--- src/rtl/fetch_stage.sv ---
`timescale 1ns/1ps
`default_nettype none
// ============================================================================
// Module   : fetch_stage
// Brief    : Instruction fetch: PC, IMEM address and the IF/ID register, with
//            stall, branch flush and trap halt. Define FETCH_PERF_EN for the
//            fetch/stall performance counters.
// Revision : 1.0 - initial release
// ============================================================================
module fetch_stage #(
    parameter logic [0:31] RESET_PC  = 32'h0000_0000,
    parameter logic [0:31] NOP_WORD  = 32'h5400_0000,
    parameter logic [0:31] TRAP_WORD = 32'h4400_0300
) (
    input  logic        clock,
    input  logic        reset,
    output logic [0:31] imem_addr,
    input  logic [0:31] imem_data,
    input  logic        stall,
    input  logic        branch,
    input  logic [0:31] branch_target,
    output logic [0:31] pc,
    output logic [0:31] instruction_1,
    output logic [0:31] pc_plus4_1,
    output logic        valid_1,
    output logic        halted
`ifdef FETCH_PERF_EN
    ,
    output logic [0:31] perf_fetch_cnt,
    output logic [0:31] perf_stall_cnt
`endif
);

    localparam logic [0:31] c_pc_step  = 32'd4;
    localparam logic [0:31] c_cnt_max  = 32'hFFFF_FFFF;

    logic [0:31] r_pc;
    logic [0:31] r_instruction;
    logic [0:31] r_pc_plus4;
    logic        r_valid;
    logic        r_halted;

    logic [0:31] w_pc_plus4;
    logic        w_fetch;
    logic        w_stall_edge;
    logic        w_is_trap;

    assign w_pc_plus4   = r_pc + c_pc_step;
    assign w_stall_edge = !r_halted && stall;
    assign w_fetch      = !r_halted && !stall && !branch;
    assign w_is_trap    = (imem_data == TRAP_WORD);

    always_ff @(posedge clock or negedge reset) begin
        if (!reset) begin
            r_pc          <= RESET_PC;
            r_instruction <= NOP_WORD;
            r_pc_plus4    <= '0;
            r_valid       <= 1'b0;
            r_halted      <= 1'b0;
        end else if (r_halted) begin
            r_instruction <= NOP_WORD;
            r_valid       <= 1'b0;
        end else if (stall) begin
            // A branch raised during a stall is dropped; decode re-issues it.
            r_pc          <= r_pc;
        end else if (branch) begin
            r_pc          <= branch_target;
            r_instruction <= NOP_WORD;
            r_valid       <= 1'b0;
        end else begin
            r_instruction <= imem_data;
            r_pc_plus4    <= w_pc_plus4;
            r_valid       <= 1'b1;
            // On a trap the PC parks on the trap address for good.
            if (w_is_trap) begin
                r_halted  <= 1'b1;
            end else begin
                r_pc      <= w_pc_plus4;
            end
        end
    end

    assign imem_addr     = r_pc;
    assign pc            = r_pc;
    assign instruction_1 = r_instruction;
    assign pc_plus4_1    = r_pc_plus4;
    assign valid_1       = r_valid;
    assign halted        = r_halted;

`ifdef FETCH_PERF_EN
    logic [0:31] r_perf_fetch;
    logic [0:31] r_perf_stall;

    always_ff @(posedge clock or negedge reset) begin
        if (!reset) begin
            r_perf_fetch <= '0;
            r_perf_stall <= '0;
        end else begin
            if (w_fetch && (r_perf_fetch != c_cnt_max)) begin
                r_perf_fetch <= r_perf_fetch + 32'd1;
            end
            if (w_stall_edge && (r_perf_stall != c_cnt_max)) begin
                r_perf_stall <= r_perf_stall + 32'd1;
            end
        end
    end

    assign perf_fetch_cnt = r_perf_fetch;
    assign perf_stall_cnt = r_perf_stall;
`else
    logic w_unused_perf;
    assign w_unused_perf = w_fetch ^ w_stall_edge ^ c_cnt_max[0];
`endif

endmodule
`default_nettype wire

--- config.mk ---
export PLATFORM = ihp-sg13g2
export DESIGN_NAME = fetch_stage
export DESIGN_NICKNAME = d
export VERILOG_FILES = /design/src/rtl/fetch_stage.sv
export SDC_FILE = /design/constraint.sdc
export NUM_CORES = 1
export LEC_CHECK = 0
export BUFFER_PORTS_ARGS = -buffer_cell sg13g2_buf_2
export CORE_MARGIN = 24
export CORE_UTILIZATION = 57
export CTS_BUF_LIST = sg13g2_buf_16
export DETAILED_ROUTE_END_ITERATION = 10
export PLACE_DENSITY_LB_ADDON = 0.05
export SYNTH_ARGS = -nofsm -noshare
export SYNTH_HDL_FRONTEND = slang
export SYNTH_SLANG_ARGS = --single-unit
export TNS_END_PERCENT = 50
--- constraint.sdc ---
create_clock -name clock -period 4.1 [get_ports clock]
set_input_delay 1.23 -clock clock [delete_from_list [all_inputs] [get_ports clock]]
set_output_delay 1.23 -clock clock [all_outputs]
set_load 0.01 [all_outputs]
--- ihp-sg13g2_excerpts/config.mk ---
# From ihp-sg13g2/config.mk (excerpt)
# A value set with ?= is a default, which the design's own settings replace.
export DONT_USE_CELLS += \
sg13g2_lgcp_1 \
sg13g2_sighold \
sg13g2_slgcp_1 \
sg13g2_dfrbp_2
export CORE_MARGIN ?= 17.5
export PLACE_DENSITY ?= 0.65
export MIN_ROUTING_LAYER    ?= Metal2
export MAX_ROUTING_LAYER    ?= Metal5
--- ihp-sg13g2_excerpts/tech.lef ---
# From ihp-sg13g2/lef/sg13g2_tech.lef (excerpt)
LAYER Metal2
  TYPE ROUTING ;
  DIRECTION VERTICAL ;
  PITCH 0.48 ;
  WIDTH 0.20 ;
END Metal2
LAYER Metal3
  TYPE ROUTING ;
  DIRECTION HORIZONTAL ;
  PITCH 0.42 ;
  WIDTH 0.20 ;
END Metal3
LAYER Metal4
  TYPE ROUTING ;
  DIRECTION VERTICAL ;
  PITCH 0.48 ;
  WIDTH 0.20 ;
END Metal4
LAYER Metal5
  TYPE ROUTING ;
  DIRECTION HORIZONTAL ;
  PITCH 0.42 ;
  WIDTH 0.20 ;
END Metal5
# From ihp-sg13g2/lef/sg13g2_stdcell.lef (excerpt)
SITE CoreSite
  CLASS CORE ;
  SIZE 0.48 BY 3.78 ;
END CoreSite
--- ihp-sg13g2_excerpts/setRC.tcl ---
# From ihp-sg13g2/setRC.tcl (excerpt)
# Resistance in kohm and capacitance in pF, per um of wire. Final timing uses extracted values instead.
set_layer_rc -layer Metal2 -resistance 2.53519E-03 -capacitance 1.69121E-04
set_layer_rc -layer Metal3 -resistance 1.54329E-03 -capacitance 1.82832E-04
set_layer_rc -layer Metal4 -resistance 6.31424E-04 -capacitance 1.66454E-04
set_layer_rc -layer Metal5 -resistance 6.84051E-04 -capacitance 8.57431E-05
set_wire_rc -signal -resistance 2.07259E-03 -capacitance 1.73072E-04
set_wire_rc -clock -resistance 2.48603E-03 -capacitance 1.44812E-04
--- ihp-sg13g2_excerpts/cells.lib ---
/* Parts of the Liberty data used for synthesis and timing (excerpt, values as in the source). It
   holds, for a selection of cell families, the type with the most instances after synthesis of run
   1. Some cells of the worst setup path after synthesis of run 1 are included. Delay tables are
   given for some arcs of that path, cut to the rows and columns near its slews and loads. Further
   tables are examples, with their first few index points only. Other cells, attributes and tables
   are omitted. */
/* ihp-sg13g2/lib/sg13g2_stdcell_typ_1p20V_25C.lib */
library (sg13g2_stdcell_typ_1p20V_25C) {
  delay_model : table_lookup;
  capacitive_load_unit (1,pf);
  leakage_power_unit : "1pW";
  time_unit : "1ns";
  voltage_unit : "1V";
  nom_temperature : 25;
  nom_voltage : 1.2;
  operating_conditions (sg13g2_stdcell_typ_1p20V_25C) {
    process : 1;
    temperature : 25;
    voltage : 1.2;
  }
  lu_table_template (TIMING_DELAY_7x7ds1) {
    variable_1 : input_net_transition;
    variable_2 : total_output_net_capacitance;
  }
  power_lut_template (passive_POWER_7x1ds1) {
    variable_1 : input_transition_time;
  }
  cell (sg13g2_and3_1) {
    area : 12.7008;
    pin (X) {
      direction : "output";
      function : "(A*B*C)";
      timing () {
        related_pin : "B";
        timing_sense : positive_unate;
        timing_type : combinational;
        cell_rise (TIMING_DELAY_7x7ds1) {
          index_1 ("0.0186, 0.0966, 0.174, 0.3294");
          index_2 ("0.001, 0.0234");
          values ( \
            "0.0991048, 0.174572", \
            "0.129781, 0.205969", \
            "0.152556, 0.230409", \
            "0.186527, 0.267492" \
          );
        }
      }
    }
    pin (A) {
      direction : "input";
      capacitance : 0.00253572;
      rise_capacitance : 0.0025286;
      fall_capacitance : 0.00254283;
    }
    pin (B) {
      direction : "input";
      capacitance : 0.00251441;
      rise_capacitance : 0.00255653;
      fall_capacitance : 0.00247229;
    }
    pin (C) {
      direction : "input";
      capacitance : 0.00252248;
      rise_capacitance : 0.00257661;
      fall_capacitance : 0.00246835;
    }
  }
  cell (sg13g2_and4_1) {
    area : 14.5152;
    pin (X) {
      direction : "output";
      function : "(A*B*C*D)";
      timing () {
        related_pin : "B";
        timing_sense : positive_unate;
        timing_type : combinational;
        cell_rise (TIMING_DELAY_7x7ds1) {
          index_1 ("0.0186, 0.0966, 0.174");
          index_2 ("0.001, 0.0234");
          values ( \
            "0.127583, 0.210797", \
            "0.157046, 0.240545", \
            "0.18056, 0.26552" \
          );
        }
      }
    }
    pin (A) {
      direction : "input";
      capacitance : 0.00236977;
      rise_capacitance : 0.0023564;
      fall_capacitance : 0.00238314;
    }
    pin (B) {
      direction : "input";
      capacitance : 0.00249579;
      rise_capacitance : 0.00253026;
      fall_capacitance : 0.00246131;
    }
    pin (C) {
      direction : "input";
      capacitance : 0.00249119;
      rise_capacitance : 0.00253497;
      fall_capacitance : 0.00244741;
    }
    pin (D) {
      direction : "input";
      capacitance : 0.00249915;
      rise_capacitance : 0.00255237;
      fall_capacitance : 0.00244592;
    }
  }
  cell (sg13g2_buf_1) {
    area : 7.2576;
    cell_leakage_power : 110.317;
    pin (X) {
      direction : "output";
      function : "A";
      timing () {
        related_pin : "A";
        timing_sense : positive_unate;
        timing_type : combinational;
        cell_rise (TIMING_DELAY_7x7ds1) {
          index_1 ("0.0186, 0.0966");
          index_2 ("0.0234, 0.039");
          values ( \
            "0.115315, 0.158891", \
            "0.149228, 0.192875" \
          );
        }
      }
    }
    pin (A) {
      direction : "input";
      capacitance : 0.00226339;
      rise_capacitance : 0.00229273;
      fall_capacitance : 0.00223405;
    }
  }
  cell (sg13g2_buf_2) {
    area : 9.072;
    pin (X) {
      direction : "output";
      function : "A";
      timing () {
        related_pin : "A";
        timing_sense : positive_unate;
        timing_type : combinational;
        cell_fall (TIMING_DELAY_7x7ds1) {
          index_1 ("0.0186, 0.0966, 0.174");
          index_2 ("0.001, 0.0468, 0.078");
          values ( \
            "0.0610477, 0.122568, 0.157706", \
            "0.0973287, 0.160149, 0.195372", \
            "0.121182, 0.185907, 0.221283" \
          );
        }
      }
    }
    pin (A) {
      direction : "input";
      capacitance : 0.00261926;
      rise_capacitance : 0.002663;
      fall_capacitance : 0.00257552;
    }
  }
  cell (sg13g2_dfrbpq_1) {
    area : 48.9888;
    cell_leakage_power : 510.516;
    pin (Q) {
      direction : "output";
      function : "IQ";
    }
    pin (CLK) {
      direction : "input";
      capacitance : 0.00276968;
      rise_capacitance : 0.00296935;
      fall_capacitance : 0.00253673;
      internal_power () {
        rise_power (passive_POWER_7x1ds1) {
          index_1 ("0.0186, 0.0966");
          values ( \
            "0.0110468, 0.0106605" \
          );
        }
      }
    }
    pin (D) {
      direction : "input";
      capacitance : 0.00141962;
      rise_capacitance : 0.00140953;
      fall_capacitance : 0.00142972;
    }
    pin (RESET_B) {
      direction : "input";
      capacitance : 0.00508666;
      rise_capacitance : 0.00509659;
      fall_capacitance : 0.00507838;
    }
    ff (IQ,IQN) {
      clear : "RESET_B'";
      clocked_on : "CLK";
      next_state : "D";
    }
  }
  cell (sg13g2_nand2_1) {
    area : 7.2576;
    cell_leakage_power : 81.2456;
    pin (Y) {
      direction : "output";
      function : "!(A*B)";
    }
    pin (A) {
      direction : "input";
      capacitance : 0.00288593;
      rise_capacitance : 0.00292764;
      fall_capacitance : 0.00284422;
    }
    pin (B) {
      direction : "input";
      capacitance : 0.00297812;
      rise_capacitance : 0.00309603;
      fall_capacitance : 0.0028602;
    }
  }
  cell (sg13g2_nor4_1) {
    area : 10.8864;
    pin (Y) {
      direction : "output";
      function : "!(A+B+C+D)";
      timing () {
        related_pin : "D";
        timing_sense : negative_unate;
        timing_type : combinational;
        cell_rise (TIMING_DELAY_7x7ds1) {
          index_1 ("0.0186, 0.0966");
          index_2 ("0.001, 0.0234");
          values ( \
            "0.0712824, 0.340684", \
            "0.0957404, 0.36616" \
          );
        }
      }
    }
    pin (A) {
      direction : "input";
      capacitance : 0.00298675;
      rise_capacitance : 0.0029524;
      fall_capacitance : 0.00302109;
    }
    pin (B) {
      direction : "input";
      capacitance : 0.003003;
      rise_capacitance : 0.00299387;
      fall_capacitance : 0.00301212;
    }
    pin (C) {
      direction : "input";
      capacitance : 0.00297233;
      rise_capacitance : 0.00298617;
      fall_capacitance : 0.00295848;
    }
    pin (D) {
      direction : "input";
      capacitance : 0.00283259;
      rise_capacitance : 0.00292446;
      fall_capacitance : 0.00274073;
    }
  }
  cell (sg13g2_or3_1) {
    area : 12.7008;
    pin (X) {
      direction : "output";
      function : "(A+B+C)";
      timing () {
        related_pin : "A";
        timing_sense : positive_unate;
        timing_type : combinational;
        cell_rise (TIMING_DELAY_7x7ds1) {
          index_1 ("0.0186, 0.0966");
          index_2 ("0.001, 0.0234");
          values ( \
            "0.0645564, 0.132197", \
            "0.105442, 0.173477" \
          );
        }
      }
    }
    pin (A) {
      direction : "input";
      capacitance : 0.00259423;
      rise_capacitance : 0.00260481;
      fall_capacitance : 0.00258366;
    }
    pin (B) {
      direction : "input";
      capacitance : 0.00252763;
      rise_capacitance : 0.00256438;
      fall_capacitance : 0.00249088;
    }
    pin (C) {
      direction : "input";
      capacitance : 0.00240308;
      rise_capacitance : 0.00249939;
      fall_capacitance : 0.00230678;
    }
  }
  cell (sg13g2_or4_1) {
    area : 14.5152;
    pin (X) {
      direction : "output";
      function : "(A+B+C+D)";
      timing () {
        related_pin : "A";
        timing_sense : positive_unate;
        timing_type : combinational;
        cell_fall (TIMING_DELAY_7x7ds1) {
          index_1 ("0.0186, 0.0966");
          index_2 ("0.001, 0.0234, 0.039");
          values ( \
            "0.186325, 0.273292, 0.314355", \
            "0.21251, 0.299456, 0.341238" \
          );
        }
      }
    }
    pin (A) {
      direction : "input";
      capacitance : 0.00258785;
      rise_capacitance : 0.00260102;
      fall_capacitance : 0.00257468;
    }
    pin (B) {
      direction : "input";
      capacitance : 0.00249715;
      rise_capacitance : 0.00253225;
      fall_capacitance : 0.00246206;
    }
    pin (C) {
      direction : "input";
      capacitance : 0.00246439;
      rise_capacitance : 0.00251537;
      fall_capacitance : 0.00241342;
    }
    pin (D) {
      direction : "input";
      capacitance : 0.00238229;
      rise_capacitance : 0.00248657;
      fall_capacitance : 0.00227801;
    }
  }
}
**Use of the excerpt's cells after synthesis of run 1**

Instances and area:

| cell | number | total area (sq um) |
|---|---|---|
| dfrbpq_1 | 98 | 4,800.9 |
| buf_1 | 76 | 551.6 |
| nand2_1 | 76 | 551.6 |
| nor4_1 | 15 | 163.3 |
| buf_2 | 12 | 108.9 |
| and3_1 | 7 | 88.9 |
| or4_1 | 6 | 87.1 |
| and4_1 | 4 | 58.1 |
| or3_1 | 4 | 50.8 |
| other types (21) | 378 | 3,706.7 |
| total | 676 | 10,167.7 |

**Slew, load and delay along the worst setup path after synthesis of run 1**

OpenSTA, ideal clock, no wires.

- Path kind: input to register
- Arrival at the input port: 1.2300 ns

Arcs:

| cell | pins | edges | input slew (ns) | fanout | load capacitance (pF) | cell delay (ns) | output arrival (ns) |
|---|---|---|---|---|---|---|---|
| buf_2 | A -> X | fall -> fall | 0.0000 | 7 | 0.0174 | 0.0743 | 1.3043 |
| or4_1 | A -> X | fall -> fall | 0.0390 | 1 | 0.0027 | 0.1999 | 1.5042 |
| nor4_1 | D -> Y | fall -> rise | 0.0412 | 1 | 0.0025 | 0.0968 | 1.6010 |
| and4_1 | B -> X | rise -> rise | 0.1076 | 3 | 0.0074 | 0.1843 | 1.7854 |
| buf_1 | A -> X | rise -> rise | 0.0564 | 10 | 0.0289 | 0.1471 | 1.9325 |
| and3_1 | B -> X | rise -> rise | 0.1260 | 1 | 0.0026 | 0.1439 | 2.0764 |
| or3_1 | A -> X | rise -> rise | 0.0336 | 1 | 0.0014 | 0.0737 | 2.1501 |

- Arrival time: 2.1501 ns
- Data required time: 3.9842 ns
- Path slack: 1.8341 ns

==> results of run 1 <==
-- cell families (layout without fill, tap and decap cells) --
| group | count (synthesis) | after routing | synth area share |
|---|---|---|---|
| buf+inv | 153 | 359 | 0.108 |
| compound gates | 130 | 130 | 0.133 |
| xor+xnor | 29 | 29 | 0.0414 |
| flops | 98 | 98 | 0.472 |
| mux | 4 | 4 | 0.00714 |
| simple gates | 262 | 262 | 0.239 |
-- cell usage in the layout, fill, tap and decap left out, drive strengths merged --
master  synthesis  final
or4             6      6
xor2            5      5
nand3b          7      7
buf            95    287
a21oi           1      1
nor4           18     18
nand3          42     42
nand2          76     76
o21ai          62     62
and2            7      7
a221oi         12     12
nor3           11     11
or3             4      4
a22oi          52     52
inv            58     72
nor2b           6      6
and4            4      4
nand4          26     26
and3            7      7
dfrbpq         98     98
or2             7      7
xnor2          24     24
a21o            3      3
mux2            4      4
nand2b         18     18
nor2           23     23
-- worst max-delay path: cells and delay by family --
family	cells	cell delay, ps
simple gates	4	1210
compound gates	1	120
buf+inv	2	310
-- path summary, 6_finish.rpt --
| kind | end | startpoint | slack (ps) |
|---|---|---|---|
| worst max-delay path | imem_addr[4] | imem_data[28] | 1320 |
| max in group asynchronous | imem_addr[15] | reset | 1900 |
| worst max register to register | imem_addr[12] | imem_addr[24] | 2190 |
| worst min-delay path | pc_plus4_1[6] | pc_plus4_1[6] | 280 |
| worst min register to register | pc_plus4_1[6] | pc_plus4_1[6] | 280 |
| min in group asynchronous | instruction_1[15] | reset | 1270 |
-- state kept, by name, summed over array words and instances, names as in the netlist --
register / flops
halted: 1
valid_1: 1
imem_addr: 32
pc_plus4_1: 32
instruction_1: 32
-- synth_stat cells, drive strengths merged --
| master | instances | area, µm² |
|---|---|---|
| dfrbpq | 98 | 4800 |
| buf | 95 | 780 |
| nand2 | 76 | 552 |
| o21ai | 62 | 562 |
| inv | 58 | 316 |
| a22oi | 52 | 564 |
| nand3 | 42 | 381 |
| nand4 | 26 | 283 |
| xnor2 | 24 | 348 |
| nor2 | 23 | 167 |
| nand2b | 18 | 163 |
| nor4 | 18 | 229 |
| a221oi | 12 | 174 |
| nor3 | 11 | 99.8 |
| and2 | 7 | 63.5 |
| and3 | 7 | 88.9 |
| nand3b | 7 | 88.9 |
| or2 | 7 | 63.5 |
| nor2b | 6 | 54.4 |
| or4 | 6 | 87.1 |
| xor2 | 5 | 72.6 |
| and4 | 4 | 58.1 |
| mux2 | 4 | 72.6 |
| or3 | 4 | 50.8 |
| a21o | 3 | 38.1 |
| a21oi | 1 | 9.07 |
-- stage by stage --
stage	cell area, µm²	hold WS [ps]	utilization	cells	setup WS, ps
6_report	12600	281	0.732	882	1320
5_1_grt	12600	294	0.732	882	1220
4_1_cts	12600	283	0.732	882	1370
3_5_place_dp	11700	275	0.683	851	1150
3_3_place_gp	11700	271	0.683	851	1190
2_1_floorplan	10200	263	-	676	1830
-- power by group through the flow --
stage | registers, mW | logic, mW | clock network [mW]
floorplan | 1.31 | 0.0776 | 0
global placement | 1.31 | 0.160 | 0
detailed placement | 1.31 | 0.163 | 0
CTS | 1.30 | 0.164 | 0.918
global route | 1.30 | 0.180 | 0.953
finish | 1.30 | 0.164 | 0.912
-- final cells by class --
type / instances / area (µm²)
Clock inverter: 14 / 76.2
Inverter: 58 / 316
Timing Repair Buffer: 270 / 2320
Fill cell: 820 / 4590
Multi-Input combinational cell: 425 / 4270
Sequential cell: 98 / 4800
Clock buffer: 17 / 771
-- layer usage --
metal / up-vias / part of all wire / GRT usage
Metal5: - / 0.00071 / 0
Metal4: 2 / 0.045 / 0.00108
Metal3: 241 / 0.44 / 0.165
Metal2: 2620 / 0.51 / 0.275
Metal1: 2777 / - / -
==> flow_results.xml, run 1 <==
<?xml version="1.0" encoding="UTF-8"?>
<metrics>
  <group name="outcome">
    <metric name="outcome" unit="">complete, but fails checks</metric>
    <metric name="failing_checks" unit="">fanout limit</metric>
  </group>
  <group name="timing">
    <metric name="rsz0062_at_grt" unit="">no</metric>
    <metric name="hold_viol" unit="">0</metric>
    <metric name="drv_fanout" unit="">1</metric>
    <metric name="setup_tns_after_final_layout" unit="ps">0</metric>
    <metric name="slew_headroom" unit="">0.676</metric>
    <metric name="post-route-period-util" unit="">0.678</metric>
    <metric name="final.setup_skew" unit="ps">10.7</metric>
    <metric name="report.final.slew_viol_count" unit="">0</metric>
    <metric name="timing.fmax" unit="GHz">0.360</metric>
    <metric name="worstMarginPinSlew" unit="ps">811</metric>
    <metric name="min_clock_period_post_route" unit="ps">2780</metric>
    <metric name="setup_violations" unit="">0</metric>
  </group>
  <group name="pwr">
    <metric name="power_density" unit="nW/µm²">189</metric>
    <metric name="p_int" unit="mW">1.96</metric>
    <metric name="power.static_leakage" unit="nW">368</metric>
    <metric name="seq_power_share" unit="">0.547</metric>
    <metric name="power.net_switching" unit="mW">0.416</metric>
    <metric name="post-layout-total-power" unit="mW">2.38</metric>
    <metric name="p_clk_frac" unit="">0.384</metric>
    <metric name="p_comb_frac" unit="">0.069</metric>
    <metric name="swShare" unit="">0.175</metric>
    <metric name="vdd_drop_max" unit="V">0.00413</metric>
  </group>
  <group name="routing">
    <metric name="routed_wire_length_per_instance" unit="µm">30.5</metric>
    <metric name="dr.pass1.iters" unit="">4</metric>
    <metric name="metal3_length" unit="µm">11900</metric>
    <metric name="route.layer.metal2.wl" unit="µm">13800</metric>
    <metric name="wl_metal4" unit="µm">1220</metric>
    <metric name="drt.antenna.violating_nets" unit="">0</metric>
    <metric name="detailedRoute.firstIterationViolations" unit="">402</metric>
    <metric name="drt-vias-per-instance" unit="">6.39</metric>
    <metric name="residual_drc" unit="">0</metric>
    <metric name="drt_wl_total" unit="µm">26900</metric>
    <metric name="detailroute.via_count" unit="">5640</metric>
  </group>
  <group name="clock_tree">
    <metric name="tritoncts.num_buffers" unit="">17</metric>
    <metric name="holdBufCountCts" unit="">0</metric>
    <metric name="postCtsSetupRepairBufs" unit="">0</metric>
    <metric name="htreeDepth" unit="">4</metric>
    <metric name="clock_sinks" unit="">98</metric>
    <metric name="cts_resized" unit="">0</metric>
    <metric name="clockRootBuffer" unit="">buf_16</metric>
    <metric name="cts.clk_slew.worst_paths" unit="ps">30</metric>
    <metric name="cts_tree" unit="">done</metric>
    <metric name="cts.path.max_buffers" unit="">2</metric>
    <metric name="worst_skew_pair.late_latency" unit="ps">220</metric>
  </group>
  <group name="floorplan">
    <metric name="floorplan.initialDensity" unit="">0.593</metric>
    <metric name="floorplan.die_area" unit="µm²">33000</metric>
    <metric name="taps" unit="">0</metric>
    <metric name="die_height" unit="µm">182</metric>
    <metric name="io-pin-count" unit="">198</metric>
    <metric name="chipWidth" unit="µm">182</metric>
    <metric name="num_rows" unit="">34</metric>
    <metric name="core-area" unit="µm²">17100</metric>
  </group>
  <group name="setup_path">
    <metric name="setup.worst_path.class" unit="">in -&gt; reg</metric>
    <metric name="ff2ff_path_depth" unit="">6</metric>
    <metric name="cp_slowest_stage_delay" unit="ps">700</metric>
    <metric name="critical_path_peak_fanout" unit="">8</metric>
    <metric name="cp-start-kind" unit="">input port</metric>
    <metric name="crit_arrival" unit="ps">2870</metric>
    <metric name="critical_path.cell_chain" unit="">buf_2 &gt; nor4_2 &gt; nand4_1 &gt; nor4_1 &gt; buf_1 &gt; a221oi_1 &gt; nand3b_1</metric>
    <metric name="worst-endpoint-required" unit="ps">4190</metric>
    <metric name="endpoint_kind" unit="">register</metric>
    <metric name="critPathSlowestCell" unit="">nor4_1</metric>
  </group>
  <group name="flow_run">
    <metric name="max-cap-violations" unit="">0</metric>
  </group>
  <group name="global_routing">
    <metric name="gr-usage-all-layers" unit="">0.107</metric>
    <metric name="antenna_violations_before_repair" unit="">0</metric>
    <metric name="vias_in_the_first_global_route" unit="">5727</metric>
    <metric name="gr-total-overflow" unit="">0</metric>
    <metric name="grt_pass1_wl" unit="µm">40500</metric>
    <metric name="pin_count_of_the_biggest_net_entering_global_routing" unit="">17</metric>
  </group>
  <group name="synth">
    <metric name="synth.lib_cells_used.distinct" unit="">30</metric>
    <metric name="yosysSeqAreaShare" unit="">0.472</metric>
    <metric name="synth.cell_area" unit="µm²">10200</metric>
    <metric name="yosysWarnings" unit="">1</metric>
    <metric name="synthCells" unit="">676</metric>
    <metric name="synth.net_count" unit="">744</metric>
    <metric name="synth-seq-cells" unit="">98</metric>
    <metric name="synth.avg_cell_area" unit="µm²">15.0</metric>
  </group>
  <group name="hold_path">
    <metric name="hold_class" unit="">reg -&gt; reg</metric>
    <metric name="min_delay_path_depth" unit="">2</metric>
  </group>
  <group name="final_layout">
    <metric name="layout-area-overhead-vs-synth" unit="%">23.5</metric>
    <metric name="design.final.nets" unit="">938</metric>
    <metric name="post_route_cells_drive_above_1_share" unit="">0.247</metric>
    <metric name="diodes" unit="">0</metric>
  </group>
  <group name="place">
    <metric name="post-dp-hpwl" unit="µm">21700</metric>
    <metric name="io_buffers" unit="">197</metric>
    <metric name="gpl.final_weighted_congestion" unit="">0.567</metric>
  </group>
</metrics>
Power figures use the tool's default switching activity.
==> inputs of run 2 (changes only) <==
--- a/config.mk
+++ b/config.mk
@@ -7,7 +7,7 @@
 export LEC_CHECK = 0
 export BUFFER_PORTS_ARGS = -buffer_cell sg13g2_buf_2
 export CORE_MARGIN = 24
-export CORE_UTILIZATION = 57
+export CORE_UTILIZATION = 53
 export CTS_BUF_LIST = sg13g2_buf_16
 export DETAILED_ROUTE_END_ITERATION = 10
 export PLACE_DENSITY_LB_ADDON = 0.05
==> constraint.sdc (replaced) <==
create_clock -name clock -period 2.7 [get_ports clock]
set_input_delay 0.81 -clock clock [delete_from_list [all_inputs] [get_ports clock]]
set_output_delay 0.81 -clock clock [all_outputs]
set_load 0.01 [all_outputs]
==> flow_results.xml, run 2 (synthesis results as in run 1) <==
<?xml version="1.0" encoding="UTF-8"?>
<metrics>
  <group name="setup_path">
    <metric name="cp-start-kind" unit="">input port</metric>
    <metric name="endpoint_kind" unit="">register</metric>
    <metric name="cpMostUsedCell" unit="">nor4_1</metric>
    <metric name="worst-endpoint-required" unit="ps">2790</metric>
    <metric name="critical_path_peak_fanout" unit="">5</metric>
    <metric name="critical_path.top_delay_family" unit="">simple AND/OR/NAND/NOR gates</metric>
    <metric name="setup.worst_path.class" unit="">in -&gt; reg</metric>
    <metric name="critical_path.cell_chain" unit="">buf_2 &gt; nor4_1 &gt; nand4_1 &gt; nor4_1 &gt; buf_1 &gt; a221oi_1 &gt; nand3b_1</metric>
    <metric name="critPathSlowestCell" unit="">nor4_1</metric>
    <metric name="crit_arrival" unit="ps">2260</metric>
    <metric name="crit_buf_inv" unit="">2</metric>
    <metric name="cp_slowest_stage_delay" unit="ps">490</metric>
  </group>
  <group name="floorplan">
    <metric name="chipWidth" unit="µm">187</metric>
    <metric name="floorplan.die_area" unit="µm²">34800</metric>
    <metric name="io-pin-count" unit="">198</metric>
    <metric name="die_height" unit="µm">187</metric>
    <metric name="num_rows" unit="">35</metric>
    <metric name="core-area" unit="µm²">18300</metric>
    <metric name="floorplan.initialDensity" unit="">0.556</metric>
    <metric name="taps" unit="">0</metric>
  </group>
  <group name="place">
    <metric name="gpl.final_weighted_congestion" unit="">0.567</metric>
    <metric name="dpl.cell_count" unit="">856</metric>
    <metric name="post-dp-hpwl" unit="µm">22000</metric>
    <metric name="io_buffers" unit="">197</metric>
    <metric name="dpl-instance-area" unit="µm²">11800</metric>
  </group>
  <group name="timing">
    <metric name="drv_fanout" unit="">1</metric>
    <metric name="post-route-period-util" unit="">0.803</metric>
    <metric name="worstMarginPinSlew" unit="ps">532</metric>
    <metric name="report.final.slew_viol_count" unit="">0</metric>
    <metric name="timing.hold.ws" unit="ps">280</metric>
    <metric name="hold_viol" unit="">0</metric>
    <metric name="timing.fmax" unit="GHz">0.461</metric>
    <metric name="final.setup_skew" unit="ps">15.4</metric>
    <metric name="slew_headroom" unit="">0.788</metric>
    <metric name="setup_tns_after_final_layout" unit="ps">0</metric>
    <metric name="setup_violations" unit="">0</metric>
    <metric name="rsz0062_at_grt" unit="">no</metric>
    <metric name="min_clock_period_post_route" unit="ps">2170</metric>
  </group>
  <group name="pwr">
    <metric name="post-layout-total-power" unit="mW">3.61</metric>
    <metric name="power.static_leakage" unit="nW">433</metric>
    <metric name="vdd_drop_max" unit="V">0.00532</metric>
    <metric name="power_density" unit="nW/µm²">286</metric>
  </group>
  <group name="routing">
    <metric name="wl_metal4" unit="µm">1120</metric>
    <metric name="drt-vias-per-instance" unit="">6.31</metric>
    <metric name="metal3_length" unit="µm">12400</metric>
    <metric name="detailedRoute.firstIterationViolations" unit="">387</metric>
    <metric name="drt.antenna.violating_nets" unit="">0</metric>
    <metric name="drt_wl_total" unit="µm">27400</metric>
    <metric name="detailroute.via_count" unit="">5596</metric>
    <metric name="residual_drc" unit="">0</metric>
    <metric name="route.layer.metal2.wl" unit="µm">13900</metric>
    <metric name="routed_wire_length_per_instance" unit="µm">30.9</metric>
    <metric name="dr.pass1.iters" unit="">5</metric>
  </group>
  <group name="global_routing">
    <metric name="vias_in_the_first_global_route" unit="">5722</metric>
    <metric name="gr-total-overflow" unit="">0</metric>
    <metric name="gr-usage-all-layers" unit="">0.103</metric>
    <metric name="grt_pass1_wl" unit="µm">40500</metric>
    <metric name="pin_count_of_the_biggest_net_entering_global_routing" unit="">17</metric>
    <metric name="antenna_violations_before_repair" unit="">0</metric>
  </group>
  <group name="final_layout">
    <metric name="mostFrequentLayoutCell" unit="">buf_2</metric>
    <metric name="layout_common_cells" unit="">buf_2 (199), dfrbpq_1 (98), nand2_1 (76)</metric>
    <metric name="fin_area" unit="µm²">12600</metric>
    <metric name="diodes" unit="">0</metric>
    <metric name="non_filler_instances" unit="">887</metric>
    <metric name="layout.filler_cells" unit="">911</metric>
    <metric name="post_route_cells_drive_above_1_share" unit="">0.249</metric>
    <metric name="design.final.nets" unit="">943</metric>
    <metric name="layout-area-overhead-vs-synth" unit="%">24.0</metric>
  </group>
  <group name="clock_tree">
    <metric name="cts.path.max_buffers" unit="">2</metric>
    <metric name="holdBufCountCts" unit="">0</metric>
    <metric name="clockRootBuffer" unit="">buf_16</metric>
    <metric name="clock_sinks" unit="">98</metric>
    <metric name="cts.clk_slew.worst_paths" unit="ps">30</metric>
    <metric name="postCtsSetupRepairBufs" unit="">0</metric>
    <metric name="worst_skew_pair.late_latency" unit="ps">220</metric>
    <metric name="cts_resized" unit="">0</metric>
    <metric name="cts_tree" unit="">done</metric>
    <metric name="tritoncts.num_buffers" unit="">17</metric>
    <metric name="htreeDepth" unit="">4</metric>
  </group>
  <group name="hold_path">
    <metric name="hold_class" unit="">reg -&gt; reg</metric>
  </group>
  <group name="outcome">
    <metric name="failing_checks" unit="">fanout limit</metric>
    <metric name="outcome" unit="">complete, but fails checks</metric>
  </group>
  <group name="flow_run">
    <metric name="max-cap-violations" unit="">0</metric>
  </group>
</metrics>
==> run 2: cell count changes in the layout (fill, tap and decap cells not counted), sizes merged <==
cell	change
buf	+5
==> run 2: per-stage QoR <==
stage	utilization	worst slack [ps]
after floorplan	-	854
after global placement	0.643	404
after detailed placement	0.643	362
after CTS	0.689	544
after global routing	0.689	413
final	0.689	531
==> run 2: metal layers <==
metal | part of all wire | up-vias | GRT usage
Metal3 | 0.45 | 203 | 0.166
Metal2 | 0.51 | 2595 | 0.254
Metal1 | - | 2790 | -
Metal5 | 0.00099 | - | 0
Metal4 | 0.041 | 8 | 0.00247
==> run 2: layout make-up <==
cell class / instances / area [µm²] / area share
Clock buffer: 17 / 771 / 0.0612
Clock inverter: 14 / 76.2 / 0.00604
Inverter: 58 / 316 / 0.0250
Multi-Input combinational cell: 425 / 4270 / 0.339
Sequential cell: 98 / 4800 / 0.381
Timing Repair Buffer: 275 / 2370 / 0.188
==> run 2: power breakdown <==
group	internal (mW)	switching, mW
logic	0.0983	0.148
registers	1.96	0.0221
clock network	0.924	0.462
==> run 2: final timing paths <==
check                          startpoint                 to  slack, ps  cells past startpoint
setup / recovery             imem_data[6]       imem_addr[6]        530                      7
hold / removal             pc_plus4_1[12]     pc_plus4_1[12]        280                      2
setup reg to reg            imem_addr[29]       imem_addr[8]        850                      6
hold reg to reg            pc_plus4_1[12]     pc_plus4_1[12]        280                      2
max in group asynchronous           reset      imem_addr[16]       1340                      3
min in group asynchronous           reset  instruction_1[27]       1020                      2
==> run 2: worst reg2reg max path, stage delays in order (launching register included) <==
cell and delay, ps:
dfrbpq_1 190, buf_1 170, and4_1 310, nand4_1 450
nor4_1 360, o21ai_1 120, a221oi_1 100
==> inputs of run 3 (changes only) <==
--- a/config.mk
+++ b/config.mk
@@ -5,9 +5,10 @@
 export SDC_FILE = /design/constraint.sdc
 export NUM_CORES = 1
 export LEC_CHECK = 0
+export ABC_AREA = 1
 export BUFFER_PORTS_ARGS = -buffer_cell sg13g2_buf_2
 export CORE_MARGIN = 24
-export CORE_UTILIZATION = 53
+export CORE_UTILIZATION = 45
 export CTS_BUF_LIST = sg13g2_buf_16
 export DETAILED_ROUTE_END_ITERATION = 10
 export PLACE_DENSITY_LB_ADDON = 0.05
==> constraint.sdc (replaced) <==
create_clock -name clock -period 1.9 [get_ports clock]
set_input_delay 0.57 -clock clock [delete_from_list [all_inputs] [get_ports clock]]
set_output_delay 0.57 -clock clock [all_outputs]
set_load 0.01 [all_outputs]
==> flow_results.xml, run 3 <==
<?xml version="1.0" encoding="UTF-8"?>
<metrics>
  <group name="setup_path">
    <metric name="cp-start-kind" unit="">register</metric>
    <metric name="endpoint_kind" unit="">register</metric>
    <metric name="setup.worst_path.class" unit="">reg -&gt; reg</metric>
    <metric name="crit_arrival" unit="ps">2080</metric>
    <metric name="worst-endpoint-required" unit="ps">1990</metric>
    <metric name="critical_path_peak_fanout" unit="">4</metric>
  </group>
  <group name="timing">
    <metric name="timing.hold.ws" unit="ps">284</metric>
    <metric name="final.setup_skew" unit="ps">11.9</metric>
    <metric name="timing.final.ws_setup" unit="ps">-91.2</metric>
    <metric name="timing.fmax" unit="GHz">0.502</metric>
    <metric name="hold_viol" unit="">0</metric>
    <metric name="drv_fanout" unit="">1</metric>
    <metric name="post-route-period-util" unit="">1.05</metric>
    <metric name="worstMarginPinSlew" unit="ps">259</metric>
    <metric name="report.final.slew_viol_count" unit="">0</metric>
    <metric name="min_clock_period_post_route" unit="ps">1990</metric>
    <metric name="rsz0062_at_grt" unit="">yes</metric>
    <metric name="setup_violations" unit="">7</metric>
    <metric name="slew_headroom" unit="">0.897</metric>
  </group>
  <group name="clock_tree">
    <metric name="cts_tree" unit="">done</metric>
    <metric name="tritoncts.num_buffers" unit="">17</metric>
    <metric name="holdBufCountCts" unit="">0</metric>
    <metric name="clock_sinks" unit="">98</metric>
    <metric name="cts.path.max_buffers" unit="">2</metric>
    <metric name="worst_skew_pair.late_latency" unit="ps">220</metric>
    <metric name="clockRootBuffer" unit="">buf_16</metric>
    <metric name="htreeDepth" unit="">4</metric>
    <metric name="cts.clk_slew.worst_paths" unit="ps">30</metric>
  </group>
  <group name="synth">
    <metric name="commonest_register_cell_after_synthesis" unit="">dfrbpq_1</metric>
    <metric name="synth-seq-cells" unit="">98</metric>
    <metric name="yosysWarnings" unit="">1</metric>
    <metric name="yosysSeqAreaShare" unit="">0.560</metric>
    <metric name="synthCells" unit="">522</metric>
    <metric name="synthDominantAreaCellType" unit="">dfrbpq_1</metric>
    <metric name="synth_area_leaders" unit="">dfrbpq_1 (56%), o21ai_1 (6.7%), mux2_1 (5.7%), nand2_1 (5.7%), buf_1 (4.8%)</metric>
    <metric name="synth.cell_area" unit="µm²">8570</metric>
    <metric name="synth.top_cell.area_share" unit="">0.560</metric>
    <metric name="synth.avg_cell_area" unit="µm²">16.4</metric>
    <metric name="yosysMostFrequentCell" unit="">dfrbpq_1</metric>
    <metric name="synth.net_count" unit="">590</metric>
    <metric name="synth.lib_cells_used.distinct" unit="">25</metric>
    <metric name="synthTopCellsByCount" unit="">dfrbpq_1 (98), inv_1 (71), nand2_1 (67), o21ai_1 (63), buf_1 (57)</metric>
  </group>
  <group name="hold_path">
    <metric name="hold_class" unit="">reg -&gt; reg</metric>
  </group>
  <group name="global_routing">
    <metric name="grt_pass1_wl" unit="µm">32600</metric>
    <metric name="pin_count_of_the_biggest_net_entering_global_routing" unit="">17</metric>
    <metric name="vias_in_the_first_global_route" unit="">4606</metric>
    <metric name="gr-total-overflow" unit="">0</metric>
    <metric name="antenna_violations_before_repair" unit="">0</metric>
    <metric name="gr-usage-all-layers" unit="">0.0841</metric>
  </group>
  <group name="outcome">
    <metric name="outcome" unit="">complete, but fails checks</metric>
    <metric name="failing_checks" unit="">fanout limit, setup timing</metric>
  </group>
  <group name="routing">
    <metric name="dr.pass1.iters" unit="">4</metric>
    <metric name="drt_wl_total" unit="µm">22000</metric>
    <metric name="residual_drc" unit="">0</metric>
    <metric name="drt.antenna.violating_nets" unit="">0</metric>
    <metric name="drt-vias-per-instance" unit="">5.44</metric>
    <metric name="detailroute.via_count" unit="">4256</metric>
    <metric name="routed_wire_length_per_instance" unit="µm">28.0</metric>
    <metric name="detailedRoute.firstIterationViolations" unit="">181</metric>
  </group>
  <group name="floorplan">
    <metric name="die_height" unit="µm">186</metric>
    <metric name="floorplan.die_area" unit="µm²">34600</metric>
    <metric name="floorplan.initialDensity" unit="">0.470</metric>
    <metric name="taps" unit="">0</metric>
    <metric name="io-pin-count" unit="">198</metric>
    <metric name="num_rows" unit="">35</metric>
    <metric name="chipWidth" unit="µm">186</metric>
    <metric name="core-area" unit="µm²">18200</metric>
  </group>
  <group name="place">
    <metric name="dpl-instance-area" unit="µm²">10600</metric>
    <metric name="io_buffers" unit="">197</metric>
    <metric name="post-dp-hpwl" unit="µm">18100</metric>
    <metric name="gpl.final_weighted_congestion" unit="">0.557</metric>
  </group>
  <group name="pwr">
    <metric name="power_density" unit="nW/µm²">524</metric>
    <metric name="power.static_leakage" unit="nW">492</metric>
    <metric name="vdd_drop_max" unit="V">0.00496</metric>
  </group>
  <group name="final_layout">
    <metric name="design.final.nets" unit="">839</metric>
    <metric name="layout.area.seq" unit="µm²">4810</metric>
    <metric name="fin_area" unit="µm²">11600</metric>
    <metric name="diodes" unit="">0</metric>
    <metric name="layout-area-overhead-vs-synth" unit="%">35.3</metric>
    <metric name="layout.filler_cells" unit="">964</metric>
    <metric name="layout_common_cells" unit="">buf_2 (205), dfrbpq_1 (95), inv_1 (85)</metric>
    <metric name="multiInputGateArea" unit="µm²">2970</metric>
    <metric name="mostFrequentLayoutCell" unit="">buf_2</metric>
    <metric name="post_route_cells_drive_above_1_share" unit="">0.319</metric>
  </group>
  <group name="flow_run">
    <metric name="max-cap-violations" unit="">0</metric>
  </group>
</metrics>
## run 3: layout make-up
class | instances | share of cell area
timing repair buffer | 288 | 0.221
sequential | 98 | 0.415
clock buffer | 17 | 0.0665
multi-input combinational | 293 | 0.256
inverter | 73 | 0.0346
clock inverter | 14 | 0.00657
## run 3: final timing paths
path | cells after the start | start | to | slack, ps
max | 14 | imem_addr[28] | imem_addr[3] | -90
min | 2 | instruction_1[25] | instruction_1[25] | 280
max reg2reg | 14 | imem_addr[28] | imem_addr[3] | -90
min reg2reg | 2 | instruction_1[25] | instruction_1[25] | 280
max in group asynchronous | 3 | reset | instruction_1[4] | 820
min in group asynchronous | 1 | reset | pc_plus4_1[5] | 610
## run 3: where the power goes
group          total (mW)  internal, mW  switching, mW
Sequential           3.24          3.12          0.121
Combinational       0.877         0.418          0.460
Clock                1.95          1.31          0.639
## run 3: per-layer routing
metal | routed length [µm] | global-route usage | up-vias | share of wire
Metal3 | 10200 | 0.139 | 45 | 0.46
Metal4 | 155 | 0 | 0 | 0.0071
Metal5 | 0 | 0 | - | 0
Metal2 | 11600 | 0.204 | 1956 | 0.53
Metal1 | - | - | 2255 | -
## run 3: critical path: stages (launching register included)
cell and delay [ps]:
dfrbpq_2 190, nand2_2 60, nor3_2 90, nand4_1 160, nor3_2 120, nand4_1 180
nor3_2 160, nand4_1 170, nor3_2 110, nand3_1 130, nor3_2 170, buf_1 130
nor2_2 40, o21ai_1 100, o21ai_1 60
## run 3: logic make-up after synthesis
logic type / synth area share
flops: 0.560
compound gates: 0.124
xor+xnor: 0.0288
simple gates: 0.130
mux: 0.0595
buf+inv: 0.0968
## run 3: repair_timing
item,4_1_cts,5_1_grt
gates resized for setup,2,4
setup buffers,4,6
cloned,0,0
endpoints found under the setup margin,8,21
pin swaps,5,8
hold endpoints to repair,0,0
## run 3: stage by stage
step	cells	setup TNS, ps	power, mW	worst slack (ps)	utilization
4_1_cts	777	-696	6.12	-125	0.633
3_5_place_dp	742	-872	4.15	-116	0.584
3_3_place_gp	742	0	4.14	26.7	0.584
2_1_floorplan	522	-2650	3.65	-302	-
6_report	783	-430	6.07	-91.2	0.636
5_1_grt	783	-3450	6.29	-339	0.636
